File: config.mk
export PLATFORM = asap7
export DESIGN_NAME = pipelined_adder_flat
export DESIGN_NICKNAME = d
export VERILOG_FILES = /design/src/rtl/pipelined_adder_pkg.sv /design/src/rtl/pipelined_adder_if.sv /design/src/rtl/pipelined_adder_slice.sv /design/src/rtl/pipelined_adder.sv /design/src/flat_wrapper.sv
export SDC_FILE = /design/constraint.sdc
export NUM_CORES = 1
export LEC_CHECK = 0
export BUFFER_PORTS_ARGS = -buffer_cell BUFx2_ASAP7_75t_R
export CAP_MARGIN = 20
export CORE_ASPECT_RATIO = 1.4
export CORE_MARGIN = 1.5
export CORE_UTILIZATION = 55
export CORNER = TC
export CTS_BUF_LIST = BUFx4_ASAP7_75t_R
export CTS_CLUSTER_DIAMETER = 25
export DETAILED_ROUTE_END_ITERATION = 6
export MAX_ROUTING_LAYER = M5
export PLACE_DENSITY = 0.8
export SYNTH_ARGS = -nofsm -noshare
export SYNTH_HDL_FRONTEND = slang
export SYNTH_SLANG_ARGS = --single-unit
File: constraint.sdc
# times in ps, capacitances in fF
create_clock -name clk -period 545 [get_ports clk]
set_input_delay 27.25 -clock clk [delete_from_list [all_inputs] [get_ports clk]]
set_output_delay 27.25 -clock clk [all_outputs]
set_load 2 [all_outputs]
File: src/rtl/pipelined_adder_pkg.sv
// -----------------------------------------------------------------------------
// pipelined_adder_pkg
// Shared definitions for the pipelined add/subtract unit.
//   - FLAG_* : bit positions of the C/V/Z/N flags in the status-register view
//   - flags_t: packed status flags, indexed by FLAG_*
//   - chunk_width(): bits handled by each pipeline stage
// No ports (package).
// -----------------------------------------------------------------------------
package pipelined_adder_pkg;

    localparam int FLAG_C    = 0;
    localparam int FLAG_V    = 1;
    localparam int FLAG_Z    = 2;
    localparam int FLAG_N    = 3;
    localparam int NUM_FLAGS = 4;

    typedef logic [NUM_FLAGS-1:0] flags_t;

    // Each stage adds one equal-width slice of the operands.
    function automatic int chunk_width(input int width, input int stages);
        return width / stages;
    endfunction

    // Assemble the status flags in status-register bit order.
    function automatic flags_t pack_flags(input logic c, input logic v,
                                          input logic z, input logic n);
        flags_t f;
        f         = '0;
        f[FLAG_C] = c;
        f[FLAG_V] = v;
        f[FLAG_Z] = z;
        f[FLAG_N] = n;
        return f;
    endfunction

endpackage

File: src/rtl/pipelined_adder_if.sv
// -----------------------------------------------------------------------------
// pipelined_adder_if
// Valid/ready bus for the pipelined add/subtract unit.
//   Input side : in_valid, in_ready, a, b, sub
//   Output side: out_valid, out_ready, sum, c_flag, v_flag, z_flag, n_flag
// Modports:
//   master - the client that issues operands and consumes results
//   slave  - the adder itself
// -----------------------------------------------------------------------------
interface pipelined_adder_if #(
    parameter int WIDTH = 32
);
    logic             in_valid;
    logic             in_ready;
    logic [WIDTH-1:0] a;
    logic [WIDTH-1:0] b;
    logic             sub;
    logic             out_valid;
    logic             out_ready;
    logic [WIDTH-1:0] sum;
    logic             c_flag;
    logic             v_flag;
    logic             z_flag;
    logic             n_flag;

    modport master (
        output in_valid, a, b, sub, out_ready,
        input  in_ready, out_valid, sum, c_flag, v_flag, z_flag, n_flag
    );

    modport slave (
        input  in_valid, a, b, sub, out_ready,
        output in_ready, out_valid, sum, c_flag, v_flag, z_flag, n_flag
    );
endinterface

File: src/rtl/pipelined_adder_slice.sv
// -----------------------------------------------------------------------------
// pipelined_adder_slice
// Combinational CHUNK-bit ripple of full-adder cells.
//   a, b  in  CHUNK  operand slices (b already inverted for subtraction)
//   cin   in  1      carry into bit 0
//   sum   out CHUNK  slice sum
//   cout  out 1      carry out of the slice MSB
//   cmsb  out 1      carry into the slice MSB (used for signed overflow)
// -----------------------------------------------------------------------------
module pipelined_adder_slice #(
    parameter int CHUNK = 8
) (
    input  logic [CHUNK-1:0] a,
    input  logic [CHUNK-1:0] b,
    input  logic             cin,
    output logic [CHUNK-1:0] sum,
    output logic             cout,
    output logic             cmsb
);
    logic [CHUNK:0] carry;

    // Classic ripple: each cell produces its sum bit and the carry for the
    // next cell up. Kept in one block so the chain is a single combinational
    // cone rather than a net loop of per-bit assigns.
    always_comb begin
        carry    = '0;
        sum      = '0;
        carry[0] = cin;
        for (int i = 0; i < CHUNK; i++) begin
            sum[i]       = a[i] ^ b[i] ^ carry[i];
            carry[i + 1] = (a[i] & b[i]) | (carry[i] & (a[i] ^ b[i]));
        end
    end

    assign cout = carry[CHUNK];
    assign cmsb = carry[CHUNK-1];
endmodule

File: src/rtl/pipelined_adder.sv
// -----------------------------------------------------------------------------
// pipelined_adder
// Pipelined add/subtract unit: WIDTH-bit operands are split into STAGES equal
// chunks and one chunk is added per clock, with the carry registered between
// chunks. Produces sum plus C/V/Z/N flags. WIDTH must be divisible by STAGES.
//   clk  in  1   rising-edge clock
//   rst  in  1   asynchronous active-high reset; flushes in-flight work
//   bus  slave modport of pipelined_adder_if (valid/ready on both sides)
// -----------------------------------------------------------------------------
module pipelined_adder
    import pipelined_adder_pkg::*;
#(
    parameter int WIDTH  = 32,
    parameter int STAGES = 4
) (
    input  logic             clk,
    input  logic             rst,
    pipelined_adder_if.slave bus
);
    localparam int CHUNK = chunk_width(WIDTH, STAGES);
    localparam int LAST  = STAGES - 1;

    // Per-stage registers. a_q/b_q carry the operand chunks not yet consumed
    // (skew), sum_q accumulates finished chunks on their way to the output
    // (de-skew), cry_q is the carry handed to the next stage.
    logic             vld_q [STAGES];
    logic [WIDTH-1:0] a_q   [STAGES];
    logic [WIDTH-1:0] b_q   [STAGES];
    logic [WIDTH-1:0] sum_q [STAGES];
    logic             cry_q [STAGES];
    flags_t           flags_q;

    // Per-stage inputs and combinational results.
    logic             st_vld  [STAGES];
    logic [WIDTH-1:0] st_a    [STAGES];
    logic [WIDTH-1:0] st_b    [STAGES];
    logic [WIDTH-1:0] st_sum  [STAGES];
    logic [WIDTH-1:0] st_next [STAGES];
    logic             st_cin  [STAGES];
    logic             st_cout [STAGES];
    logic             st_cmsb [STAGES];

    logic advance;

    // One global stall: the whole pipe moves only when the output slot is
    // empty or being taken this cycle.
    assign advance = ~vld_q[LAST] | bus.out_ready;

    for (genvar k = 0; k < STAGES; k++) begin : g_stage
        localparam logic [WIDTH-1:0] MASK = WIDTH'({CHUNK{1'b1}}) << (k * CHUNK);

        logic [CHUNK-1:0] chunk_sum;

        if (k == 0) begin : g_first
            // B is inverted on entry and sub becomes the initial carry, so a
            // subtraction needs no further bookkeeping down the pipe.
            assign st_vld[k] = bus.in_valid;
            assign st_a[k]   = bus.a;
            assign st_b[k]   = bus.b ^ {WIDTH{bus.sub}};
            assign st_cin[k] = bus.sub;
            assign st_sum[k] = '0;
        end else begin : g_next
            assign st_vld[k] = vld_q[k-1];
            assign st_a[k]   = a_q[k-1];
            assign st_b[k]   = b_q[k-1];
            assign st_cin[k] = cry_q[k-1];
            assign st_sum[k] = sum_q[k-1];
        end

        pipelined_adder_slice #(
            .CHUNK (CHUNK)
        ) u_slice (
            .a    (st_a[k][k*CHUNK +: CHUNK]),
            .b    (st_b[k][k*CHUNK +: CHUNK]),
            .cin  (st_cin[k]),
            .sum  (chunk_sum),
            .cout (st_cout[k]),
            .cmsb (st_cmsb[k])
        );

        assign st_next[k] = (st_sum[k] & ~MASK) | (WIDTH'(chunk_sum) << (k * CHUNK));
    end

    // Pipeline registers. Valid bits follow every advance so bubbles flow
    // through; data only loads for a valid slot, which keeps the output sum
    // and flags frozen until a real result arrives.
    always_ff @(posedge clk or posedge rst) begin
        if (rst) begin
            for (int k = 0; k < STAGES; k++) begin
                vld_q[k] <= 1'b0;
                a_q[k]   <= '0;
                b_q[k]   <= '0;
                sum_q[k] <= '0;
                cry_q[k] <= 1'b0;
            end
            flags_q <= '0;
        end else if (advance) begin
            for (int k = 0; k < STAGES; k++) begin
                vld_q[k] <= st_vld[k];
                if (st_vld[k]) begin
                    a_q[k]   <= st_a[k];
                    b_q[k]   <= st_b[k];
                    sum_q[k] <= st_next[k];
                    cry_q[k] <= st_cout[k];
                end
            end
            if (st_vld[LAST]) begin
                flags_q <= pack_flags(st_cout[LAST],
                                      st_cout[LAST] ^ st_cmsb[LAST],
                                      ~|st_next[LAST],
                                      st_next[LAST][WIDTH-1]);
            end
        end
    end

    assign bus.in_ready  = advance;
    assign bus.out_valid = vld_q[LAST];
    assign bus.sum       = sum_q[LAST];
    assign bus.c_flag    = flags_q[FLAG_C];
    assign bus.v_flag    = flags_q[FLAG_V];
    assign bus.z_flag    = flags_q[FLAG_Z];
    assign bus.n_flag    = flags_q[FLAG_N];
endmodule

File: src/flat_wrapper.sv
// flat-port wrapper written by rule: the top's interface ports become plain ports
module pipelined_adder_flat import pipelined_adder_pkg::*;
#(
    parameter int WIDTH  = 32,
    parameter int STAGES = 4
)
  (clk, rst, bus_in_valid, bus_a, bus_b, bus_sub, bus_out_ready, bus_in_ready, bus_out_valid, bus_sum, bus_c_flag, bus_v_flag, bus_z_flag, bus_n_flag);
  pipelined_adder_if #(.WIDTH(WIDTH)) bus_i ();
  input  logic clk;
  input  logic rst;
  input wire logic [$bits(bus_i.in_valid)-1:0] bus_in_valid;
  input wire logic [$bits(bus_i.a)-1:0] bus_a;
  input wire logic [$bits(bus_i.b)-1:0] bus_b;
  input wire logic [$bits(bus_i.sub)-1:0] bus_sub;
  input wire logic [$bits(bus_i.out_ready)-1:0] bus_out_ready;
  output wire logic [$bits(bus_i.in_ready)-1:0] bus_in_ready;
  output wire logic [$bits(bus_i.out_valid)-1:0] bus_out_valid;
  output wire logic [$bits(bus_i.sum)-1:0] bus_sum;
  output wire logic [$bits(bus_i.c_flag)-1:0] bus_c_flag;
  output wire logic [$bits(bus_i.v_flag)-1:0] bus_v_flag;
  output wire logic [$bits(bus_i.z_flag)-1:0] bus_z_flag;
  output wire logic [$bits(bus_i.n_flag)-1:0] bus_n_flag;
  assign bus_i.in_valid = bus_in_valid;
  assign bus_i.a = bus_a;
  assign bus_i.b = bus_b;
  assign bus_i.sub = bus_sub;
  assign bus_i.out_ready = bus_out_ready;
  assign bus_in_ready = bus_i.in_ready;
  assign bus_out_valid = bus_i.out_valid;
  assign bus_sum = bus_i.sum;
  assign bus_c_flag = bus_i.c_flag;
  assign bus_v_flag = bus_i.v_flag;
  assign bus_z_flag = bus_i.z_flag;
  assign bus_n_flag = bus_i.n_flag;
  pipelined_adder #(.WIDTH(WIDTH), .STAGES(STAGES)) u_core (.clk(clk), .rst(rst), .bus(bus_i));
endmodule
=== Yosys cells after proc, flatten, opt, wreduce, memory -nomap -nowiden ===
Index checks and enable logic that the tools add are counted.

* Bitwise operators: 167
* Reduce and logical (&&, ||, !) cells: 6

{| class="wikitable"
|+ Operators by type and width
! kind !! number
|-
| 1-bit XOR || 65
|-
| 1-bit bitwise AND || 64
|-
| 1-bit OR || 33
|-
| 24-bit by 32-bit OR with 32-bit output || 1
|-
| 32-bit OR reduction || 1
|-
| 32-bit XOR || 1
|-
| 16-bit by 24-bit OR with 24-bit output || 1
|-
| 8-bit by 16-bit OR with 16-bit output || 1
|-
| 2-bit AND reduction || 4
|-
| 1-bit zero test || 1
|-
| 1-bit inverter || 1
|}

* Register bits: 283
* Input bits: 69
* Output and inout bits: 38
* Word-level logic and storage cells: 191

=== Depth between registers and ports, before layout ===
Gate-level depths: netlist of the first run.

* Depth after elaboration: 19
* Gate-level depth with buffers: 19
* Gate-level depth less buffers: 19

=== Cells and area by module ===
Synthesis of the first run repeated with hierarchy kept, for this count alone.

* Cells, all modules: 842
* Area total of the unflattened synthesis: 132.430 um^2

{| class="wikitable"
|+ Modules (own cells, without submodules)
! module !! instances !! cells an instance !! area each (um^2) !! seq. area each (um^2)
|-
| pipelined_adder || 1 || 746 || 121.233 || 70.509
|-
| pipelined_adder_slice || 4 || 24 || 2.799 || 0.000
|}

=== Least setup slack after synthesis of the first run ===
OpenSTA, ideal clock, no wires.

* Path kind: register to register
* Start point: register u_core.b_q[56] (netlist name)
* End point: register u_core.flags_q[2]
* Library setup time: 19.0 ps
* Arrival time: 501.2 ps
* Data required time: 526.0 ps
* Slack: 24.8 ps
* Stages on the path, launching flop included: 20
* Buffers on the path: 0
* Period minus slack after synthesis: 520.2 ps
* Cells stage by stage: DFFASRHQNx1 -> INVx1 -> FAx1 -> INVx1 -> FAx1 -> INVx1 -> FAx1 -> INVx1 -> FAx1 -> INVx1 -> FAx1 -> INVx1 -> FAx1 -> FAx1 -> INVx1 -> FAx1 -> INVx1 -> AND4x1 -> AND3x1 -> AO31x2

* Cells in the longest elaborated chain, start to end: 19
* Elaborated cells between the ends (all ways): 27
* Those cells by class: bitwise: 25; reduce/logical: 2

{| class="wikitable"
|+ Ends and longest elaborated chain
! element !! line !! RTL
|-
| from (decl) || pipelined_adder.sv:28 || <nowiki>logic [WIDTH-1:0] b_q [STAGES];</nowiki>
|-
| from (signal, indexed assignment) || pipelined_adder.sv:102 || <nowiki>b_q[k] <= st_b[k];</nowiki>
|-
| 1-bit XOR || pipelined_adder_slice.sv:31 || <nowiki>carry[i + 1] = (a[i] & b[i]) | (carry[i] & (a[i] ^ b[i]));</nowiki>
|-
| 1-bit bitwise AND || pipelined_adder_slice.sv:31 ||
|-
| 1-bit OR (*) || pipelined_adder_slice.sv:31 ||
|-
| 1-bit bitwise AND (*) || pipelined_adder_slice.sv:31 ||
|-
| 1-bit OR (*) || pipelined_adder_slice.sv:31 ||
|-
| 1-bit bitwise AND (*) || pipelined_adder_slice.sv:31 ||
|-
| 1-bit OR (*) || pipelined_adder_slice.sv:31 ||
|-
| 1-bit bitwise AND (*) || pipelined_adder_slice.sv:31 ||
|-
| [4 not listed] || n/a ||
|-
| 1-bit OR (*) || pipelined_adder_slice.sv:31 ||
|-
| 1-bit bitwise AND (*) || pipelined_adder_slice.sv:31 ||
|-
| 1-bit OR (*) || pipelined_adder_slice.sv:31 ||
|-
| 1-bit XOR (*) || pipelined_adder_slice.sv:30 || <nowiki>sum[i] = a[i] ^ b[i] ^ carry[i];</nowiki>
|-
| net u_core.g_stage[3].chunk_sum[7] || pipelined_adder.sv:52 || <nowiki>logic [CHUNK-1:0] chunk_sum;</nowiki>
|-
| 24-bit by 32-bit OR with 32-bit output (*) || pipelined_adder.sv:81 || <nowiki>assign st_next[k] = (st_sum[k] & ~MASK) | (WIDTH'(chunk_sum) << (k * CHUNK));</nowiki>
|-
| 32-bit OR reduction (*) || pipelined_adder.sv:110 || <nowiki>~|st_next[LAST],</nowiki>
|-
| 1-bit zero test (*) || pipelined_adder.sv:110 ||
|-
| to (signal assigned) || pipelined_adder.sv:108 || <nowiki>flags_q <= pack_flags(st_cout[LAST],</nowiki>
|-
| to (decl) || pipelined_adder.sv:31 || <nowiki>flags_t flags_q;</nowiki>
|}

Mark *: on every way through the listed nets, which the timed path passes. The rest lies on a longest branch.
A chain may end at the register's enable or synchronous reset.

=== Worst setup path in the final report of the first run ===
Ends and elaborated chain as after synthesis.

==> metrics.txt, run 1 <==
maximum clock insertion buffer count=2; DR vias/cell=5.84; Setup Slack @ Placement=2.52 ps; DRC Markers=0; crit path max fanout=2; layout net count=1293; vias in the first global route=7385; final core utilization=0.686; sequential cell area fraction in the yosys report=0.542; DP Area=146 sq um; CP delay by family, top=adder cells; Synth warnings=1; die height=21.2 um; Crit-path slowest cell=DFFASRHQNx1; Tot Pwr=1.66 mW; CP Data Required Time=606 ps; Cell Rows=66; Worst Setup Slack, final=7.40 ps; part of the power in combinational logic=0.419; grt ovf=0; CTS tree=built; Final Cell Area=158 sq um; library cells used by synthesis=26; Antenna Cells=0; reg2reg start=u_core.b_q[56]; worst path arrival time=599 ps; failing checks=max-slew violations; full die area=339 sq um; RePlAce Congestion=0.571; fin crit share=0.986; min-delay src=bus_out_ready; mapped cell area=130 sq um; total of max-cap violations=0; core box area=231 sq um; Clock transition at path regs=29 ps; # IOs=107; max-slew violations=74; reg2reg path depth=19; Slew @ Worst Pin=364 ps; final setup skew=6.81 ps; Starting DRT DRC Count=233; slowest stage delay, CP=62 ps; vias=7814; routed wire length=2.11 mm; H-tree levels=4; min-delay worst type=input pin to flop; worst setup path start=u_core.b_q[56]; stages on the worst setup path=19; FF-to-FF End=u_core.flags_q[2]; I/O Buffers=106; Reg power frac=0.453; worst path cell trace=INVx2, FAx1, INVx1, FAx1, INVx1, FAx1, INVx1, FAx1, INVx1, FAx1, INVx1, FAx1, FAx1, INVx1, FAx1, INVx1, AND4x1, AND3x1, AO31x2; status=complete, but fails checks; Worst path most repeated cell=FAx1; Fmax achieved=1.86 GHz; min Tclk post-route=538 ps; total CTS buffers=17; CTS root buf=BUFx4; Critical Path Source Type=flop; Reg2Reg Setup Slack=7 ps; buffers and inverters on the worst path=8; initial core utilization=0.564; largest net degree at the start of global routing=136; Skew-Pair Late Insertion Delay=80 ps; Die Span X=16.0 um; Sink Count=186; Net Sw Frac=0.369; #FFs+latches synth=186; CP Class=flop to flop; Net Sw Power=0.612 mW; Max IR drop VDD=0.00357 V; Area Growth Syn to Fin=21.7%; Total GRT Usage=0.102; Worst setup EP type=flop; mean post-synth cell area=0.162 sq um; share of cells above drive strength 1=0.412; P_int=1.05 mW; first-pass GRT wire length=3.54 mm; Routed Antenna Nets=0; WL/cell=1.57 um; DR pass1 iterations=3; final setup vio count=0; Leak=103 nW; Final Hold Viols=0; unrepaired setup endpoints after global routing=yes; slew margin rel.=-0.139; PwrDens=10500 mW/mm^2; Filler cells=1171; Syn Inst Count=802; Post-DP HPWL=1.51 mm; Worst Setup EP=u_core.flags_q[2]; clock share of power=0.129
==> cell families (layout without fill, tap and decap cells) <==
family                     count (synthesis)  in the layout  synth area share
and+or+nand+nor                          206            206             0.141
AOI/OAI and AO/OA                        187            187             0.155
DFF                                      186            186             0.542
buffers and inverters                    159            378            0.0736
xor gates and xnor gates                  32             32            0.0394
adders and majority gates                 31             31            0.0486
other                                      1            186          0.000336
==> worst min-delay path by stage <==
stage,slack [ps],cells after the start,to
final,6,4,u_core.st_vld[0]
after global routing,0.03,4,u_core.b_q[115]
after CTS,0.1,5,u_core.b_q[106]
after detailed placement,55,2,u_core.a_q[122]
after global placement,54,2,u_core.a_q[113]
after floorplan,38,1,u_core.a_q[112]
==> power by group through the flow <==
stage               combinational (mW)  clock [mW]  sequential, mW
floorplan                        0.612           0           0.754
global placement                 0.662           0           0.763
detailed placement               0.672           0           0.766
CTS                              0.694       0.217           0.752
global route                     0.737       0.228           0.761
finish                           0.695       0.214           0.751
==> stage by stage <==
step	hold slack (ps)	instances	setup TNS, ps
4_1_cts	0.113	1323	0
5_1_grt	0.0294	1338	-17.5
2_1_floorplan	37.9	987	0
3_5_place_dp	54.5	1185	0
6_report	5.74	1338	0
3_3_place_gp	54.4	1185	0
==> flip-flops by register name, indices dropped and copies added, names as in the netlist <==
name and flops:
u_core.b_q 48, u_core.a_q 48, u_core.cry_q 3, u_core.bus.out_valid 1
u_core.st_sum 48, u_core.st_vld 3, u_core.bus.sum 31, u_core.flags_q 4
==> what timing repair did <==
| item | 4_1_cts | 5_1_grt |
|---|---|---|
| endpoints found under the hold margin | 107 | 19 |
| setup buffers | 0 | 1 |
| pin swaps | 3 | 6 |
| gates resized for setup | 1 | 1 |
| hold buffers | 106 | 14 |
| setup endpoints to repair | 1 | 1 |
==> cell usage after synthesis <==
cell / n / area (sq um)
AND2x2: 64 / 5.60
AND3x1: 7 / 0.612
AND4x1: 6 / 0.612
AND5x1: 2 / 0.233
AO31x2: 1 / 0.233
AOI21x1: 68 / 7.93
BUFx12f: 3 / 0.787
BUFx2: 22 / 1.60
BUFx3: 12 / 1.05
BUFx4f: 1 / 0.117
BUFx6f: 7 / 1.02
DFFASRHQNx1: 186 / 70.5
FAx1: 31 / 6.33
INVx1: 113 / 4.94
INVx2: 1 / 0.0583
NAND2x1: 107 / 9.36
NOR2x1: 1 / 0.0875
NOR2x2: 3 / 0.437
OA211x2: 1 / 0.117
OA21x2: 116 / 11.8
OAI21x1: 1 / 0.117
OR2x2: 12 / 1.05
OR3x1: 4 / 0.350
TIEHIx1: 1 / 0.0437
XNOR2x2: 10 / 1.60
XOR2x2: 22 / 3.53
==> final cells by class <==
class	instances	area, sq um	share of cell area
Tie cell	186	8.14	0.0514
Tap cell	132	3.85	0.0243
Inverter	114	5.07	0.0320
Timing Repair Buffer	232	17.5	0.111
Clock inverter	14	1.41	0.00893
Clock buffer	18	1.84	0.0116
Multi-Input combinational cell	456	50.0	0.316
Sequential cell	186	70.5	0.445
==> tightest hold or removal path, cell delays in order <==
cell	delay, ps
BUFx2	17
NOR2x2	22
AND2x2	28
AOI21x1	8
==> placed cells by master, fill, tap and decap left out <==
cell and count:
INVx2 6, AND5x1 2, NOR2x2 3, BUFx10 1
INVx4 4, CKINVDCx5p33 1, AND4x1 6, AND2x2 64
NOR2x1 1, INVx6 2, OR2x2 12, BUFx4 18
DFFASRHQNx1 186, BUFx24 1, INVx3 3, NAND2x1 107
INVx1 110, OAI21x1 1, XNOR2x2 10, BUFx6f 1
OA211x2 1, FAx1 31, AO31x2 1, AOI21x1 68
OA21x2 116, AND3x1 7, BUFx2 226, TIEHIx1 186
XOR2x2 22, OR3x1 4, BUFx3 3, INVx5 2
==> layer usage <==
metal / vias up / track usage / wire, um
M2: 4386 / 0.185 / 817
M1: 3009 / - / -
M5: 0 / 0.0241 / 61
M3: 365 / 0.154 / 1060
M6: 0 / - / 0
M7: - / - / 0
M4: 54 / 0.0224 / 170
(Power assumes the default switching activity.)
==> inputs of run 2 (changes only) <==
- MAX_ROUTING_LAYER: M5 -> default
==> run 2 against run 1 <==
Against the previous run:
- the run now ends clean
- combinational power decreased by 1%
- power increased by 0.15%
- die area unchanged
- worst hold slack lost 5.6 ps
- sequential share of layout area grew 0.24 points
- flip-flop and latch count did not move
- clock skew fell by 0.63 ps
- non-clock buffer count fell by 9
- critical path depth did not move
- sequential power hardly changed
==> metrics.txt, run 2 (synthesis results as in run 1) <==
full die area=339 sq um; DRC Markers=0; status=finished clean; Slew @ Worst Pin=245 ps; worst path arrival time=599 ps; total CTS buffers=17; worst setup path start=u_core.b_q[56]; Worst path most repeated cell=FAx1; CTS root buf=BUFx4; core box area=231 sq um; Setup Slack @ Placement=2.69 ps; share of cells above drive strength 1=0.408; min Tclk post-route=537 ps; worst path cell trace=INVx2, FAx1, INVx1, FAx1, INVx1, FAx1, INVx1, FAx1, INVx1, FAx1, INVx1, FAx1, FAx1, INVx1, FAx1, INVx1, AND4x1, AND3x1, AO31x2; Antenna Cells=0; Worst Setup Slack, final=7.60 ps; buffers and inverters on the worst path=8; vias=7862; final setup skew=6.18 ps; reg2reg start=u_core.b_q[56]; PwrDens=10600 mW/mm^2; CP delay by family, top=adder cells; Final Cell Area=158 sq um; most common cell after layout, fill and taps aside=BUFx2; Clock transition at path regs=30 ps; DR pass1 iterations=3; unrepaired setup endpoints after global routing=yes; largest net degree at the start of global routing=80; Area Growth Syn to Fin=21.0%; Starting DRT DRC Count=244; H-tree levels=4; Routed Antenna Nets=0; M3 Track Usage GR=0.156; first-pass GRT wire length=3.57 mm; final setup vio count=0; M4 Track Usage GR=0.0250; global routing's busiest layer=M2; # IOs=107; Final Instance Count excl. Fillers=1329; crit path max fanout=2; fin crit share=0.986; most frequent cells in the layout=BUFx2 (217), DFFASRHQNx1 (186), TIEHIx1 (186); slew margin rel.=0.234; M2 WL=821 um; DR vias/cell=5.92; Sink Count=186; Total GRT Usage=0.0791; CP Class=flop to flop; I/O Buffers=106; CP Data Required Time=607 ps; routed wire length=2.13 mm; min-delay worst type=input pin to async pin; grt ovf=0; final core utilization=0.682; Final Hold Viols=0; total of max-cap violations=0; Worst setup EP type=flop; Skew-Pair Late Insertion Delay=79 ps; DP Area=146 sq um; minimum hold slack=0.149 ps; Fmax achieved=1.86 GHz; layout net count=1284; Placed Cells=1186; initial core utilization=0.564; WL/cell=1.61 um; Post-DP HPWL=1.54 mm; Fin Setup TNS=0 ps; CTS tree=built; slowest stage delay, CP=62 ps; Tot Pwr=1.66 mW; vias in the first global route=7310; Critical Path Source Type=flop; Leak=102 nW; Crit-path slowest cell=DFFASRHQNx1; setup repair bufs after CTS=0; maximum clock insertion buffer count=2; Max IR drop VDD=0.00308 V; max-slew violations=0; routed length on M4=187 um; die height=21.2 um; M2 global-route usage=0.185; Die Span X=16.0 um; WL M3=1.07 mm; Cell Rows=66; RePlAce Congestion=0.542
-- run 2: final timing paths --
kind                            slack, ps  cells after the start            endpoint
worst min-delay path                  0.1                      4  u_core.bus.sum[25]
worst max-delay path                    8                     19   u_core.flags_q[2]
min in group clk                        3                      4   u_core.st_sum[67]
max in group asynchronous             353                      5   u_core.st_sum[42]
worst min register to register         56                      1   u_core.st_sum[36]
worst max register to register          8                     19   u_core.flags_q[2]
-- run 2: report_power, final --
part           switching, mW  internal (mW)  leakage (nW)  total, mW
clock                  0.150         0.0721          3.84      0.223
combinational          0.360          0.328          62.9      0.688
sequential             0.110          0.642          35.7      0.752
total                  0.620           1.04           102       1.66
-- run 2: routing by layer --
layer  part of all wire  up-vias
M1                    -     2994
M2                 0.38     4419
M3                 0.50      404
M4                0.088       45
M5                0.027        0
M6                    0        0
M7                    0        -
-- run 2: worst min-delay path, stage by stage --
cell   delay (ps)
BUFx2          15
BUFx2          17
BUFx2          20
INVx4          44
-- run 2: timing repair --
item | in CTS | in global routing
setup endpoints to repair | 1 | 1
endpoints found under the hold margin | 133 | 6
gates cloned | 0 | 0
hold buffers | 105 | 6
pin swaps | 4 | 0
resized for setup | 2 | 0
-- run 2: layout make-up --
class	instances	area (sq um)
flip-flops and latches	186	70.5
multi-input cells	456	50.0
inverters	114	5.07
clock inverters	15	1.69
fillers	1223	73.4
repair buffers	223	16.5
tie cells	186	8.14
clock buffers	17	1.74
well taps	132	3.85
==> inputs of run 3 (changes only) <==
- CORE_UTILIZATION: 55 -> 65
- CTS_CLUSTER_DIAMETER: 25 -> 40
- PLACE_DENSITY: 0.8 -> 0.88
- clock period: 545 -> 660 ps (I/O delays scaled with it)
==> run 3 against run 2 <==
Against the previous run:
- cell area fell by 1.1%
- non-clock buffer count fell by 32
- sequential share of layout area grew 0.49 points
- worst setup slack improved by 94 ps
- the run now ends with max-slew violations unresolved
- register-to-register slack better by 94 ps
- via count decreased by 0.47%
- largest cell class unchanged
- clock skew up 0.86 ps
- flip-flop and latch count stayed put
==> metrics.txt, run 3 (synthesis results as in run 1) <==
unrepaired setup endpoints after global routing=no; die height=19.7 um; I/O Buffers=106; min-delay worst type=input pin to flop; area taken by multi-input logic gates=50.0 sq um; Fin Setup TNS=0 ps; CP Data Required Time=721 ps; Cell Rows=61; Slew @ Worst Pin=333 ps; routed wire length=2.08 mm; max-slew violations=52; PwrDens=8820 mW/mm^2; CTS tree=built; setup repair bufs after CTS=0; DRC Markers=0; grt ovf=0; Total GRT Usage=0.0875; full die area=295 sq um; layout net count=1252; slowest stage delay, CP=60 ps; Sink Count=186; total of max-cap violations=0; Max IR drop VDD=0.00314 V; Routed Antenna Nets=0; Clock transition at path regs=33 ps; Critical Path Source Type=flop; # IOs=107; cts hold-fix bufs=70; Leak=100 nW; Antenna Cells=0; DR vias/cell=6.08; vias in the first global route=7319; crit path max fanout=2; Filler cells=908; final setup skew=7.04 ps; Final Hold Viols=0; DP Area=145 sq um; WHS Path Cells=4; first-pass GRT wire length=3.47 mm; vias=7825; status=complete, but fails checks; share of cells above drive strength 1=0.390; WL/cell=1.62 um; Post-DP HPWL=1.47 mm; core box area=197 sq um; Skew-Pair Late Insertion Delay=79 ps; stages on the worst setup path=19; largest net degree at the start of global routing=134; Starting DRT DRC Count=209; buffers and inverters on the worst path=8; Worst setup EP type=flop; CP delay by family, top=adder cells; most common cell after layout, fill and taps aside=BUFx2; fin crit share=0.847; most frequent cells in the layout=BUFx2 (187), DFFASRHQNx1 (186), TIEHIx1 (186); area occupied by registers=70.5 sq um; Die Span X=15.0 um; Crit-path slowest cell=DFFASRHQNx1; worst path cell trace=INVx1, FAx1, INVx1, FAx1, INVx1, FAx1, INVx1, FAx1, INVx1, FAx1, INVx1, FAx1, FAx1, INVx1, FAx1, INVx1, AND4x1, AND3x1, AO31x2; final setup vio count=0; post-cts sizing count=0; slew margin rel.=-0.0413; min Tclk post-route=559 ps; Tot Pwr=1.37 mW; maximum clock insertion buffer count=2; RePlAce Congestion=0.534; Final Cell Area=156 sq um; CP Class=flop to flop; Fmax achieved=1.79 GHz; total CTS buffers=17; Area Growth Syn to Fin=19.7%; initial core utilization=0.662; DR pass1 iterations=3; reg2reg path depth=19; CTS root buf=BUFx4; failing checks=max-slew violations; worst path arrival time=620 ps; H-tree levels=4
-- run 3: cell count changes in the layout (fill, tap and decap cells not counted), moves of 2 or more --
cell / before / now
INVx6: 6 / 3
BUFx2: 217 / 187
CKINVDCx5p33: 0 / 3
INVx1: 110 / 112
INVx8: 0 / 2
INVx2: 5 / 2
-- run 3: final cells by class --
type	count	area share
clock buffers	18	0.0118
clock inverters	14	0.0168
inverters	114	0.0324
multi-input cells	456	0.321
flip-flops and latches	186	0.452
well taps	122	0.0228
tie cells	186	0.0522
repair buffers	191	0.0905
-- run 3: stage by stage --
step	hold WS [ps]	cells	worst slack, ps	utilization
finish	2.02	1287	101	0.793
global route	0.209	1287	76.8	0.793
CTS	0.171	1276	98.7	0.789
detailed placement	57.7	1174	106	0.740
global placement	57.4	1174	121	0.740
floorplan	43.7	987	118	-
-- run 3: power by group --
| part | internal, mW | switching (mW) |
|---|---|---|
| clock | 0.0640 | 0.130 |
| sequential | 0.530 | 0.0911 |
| combinational | 0.264 | 0.295 |
-- run 3: worst min-delay path: cells and delay by family --
family	cells	cell delay [ps]
simple gates	1	26
fa+ha+maj	1	16
compound gates	1	9
buf+inv	1	17
-- run 3: worst paths after layout --
check	startpoint	end	slack, ps
worst max-delay path	u_core.b_q[56]	u_core.flags_q[2]	101
worst min-delay path	bus_a[4]	u_core.st_sum[68]	2
worst max register to register	u_core.b_q[56]	u_core.flags_q[2]	101
worst min register to register	u_core.st_sum[44]	u_core.st_sum[44]	55
max in group asynchronous	rst	u_core.a_q[116]	460
min in group asynchronous	rst	u_core.bus.sum[24]	17
-- run 3: per-layer routing --
metal / GRT usage / up-vias / routed length (um)
M7: 0 / - / 0
M6: 0 / 0 / 0
M5: 0.0268 / 0 / 64
M4: 0.0210 / 57 / 220
M3: 0.178 / 500 / 1060
M2: 0.205 / 4338 / 734
M1: - / 2930 / -
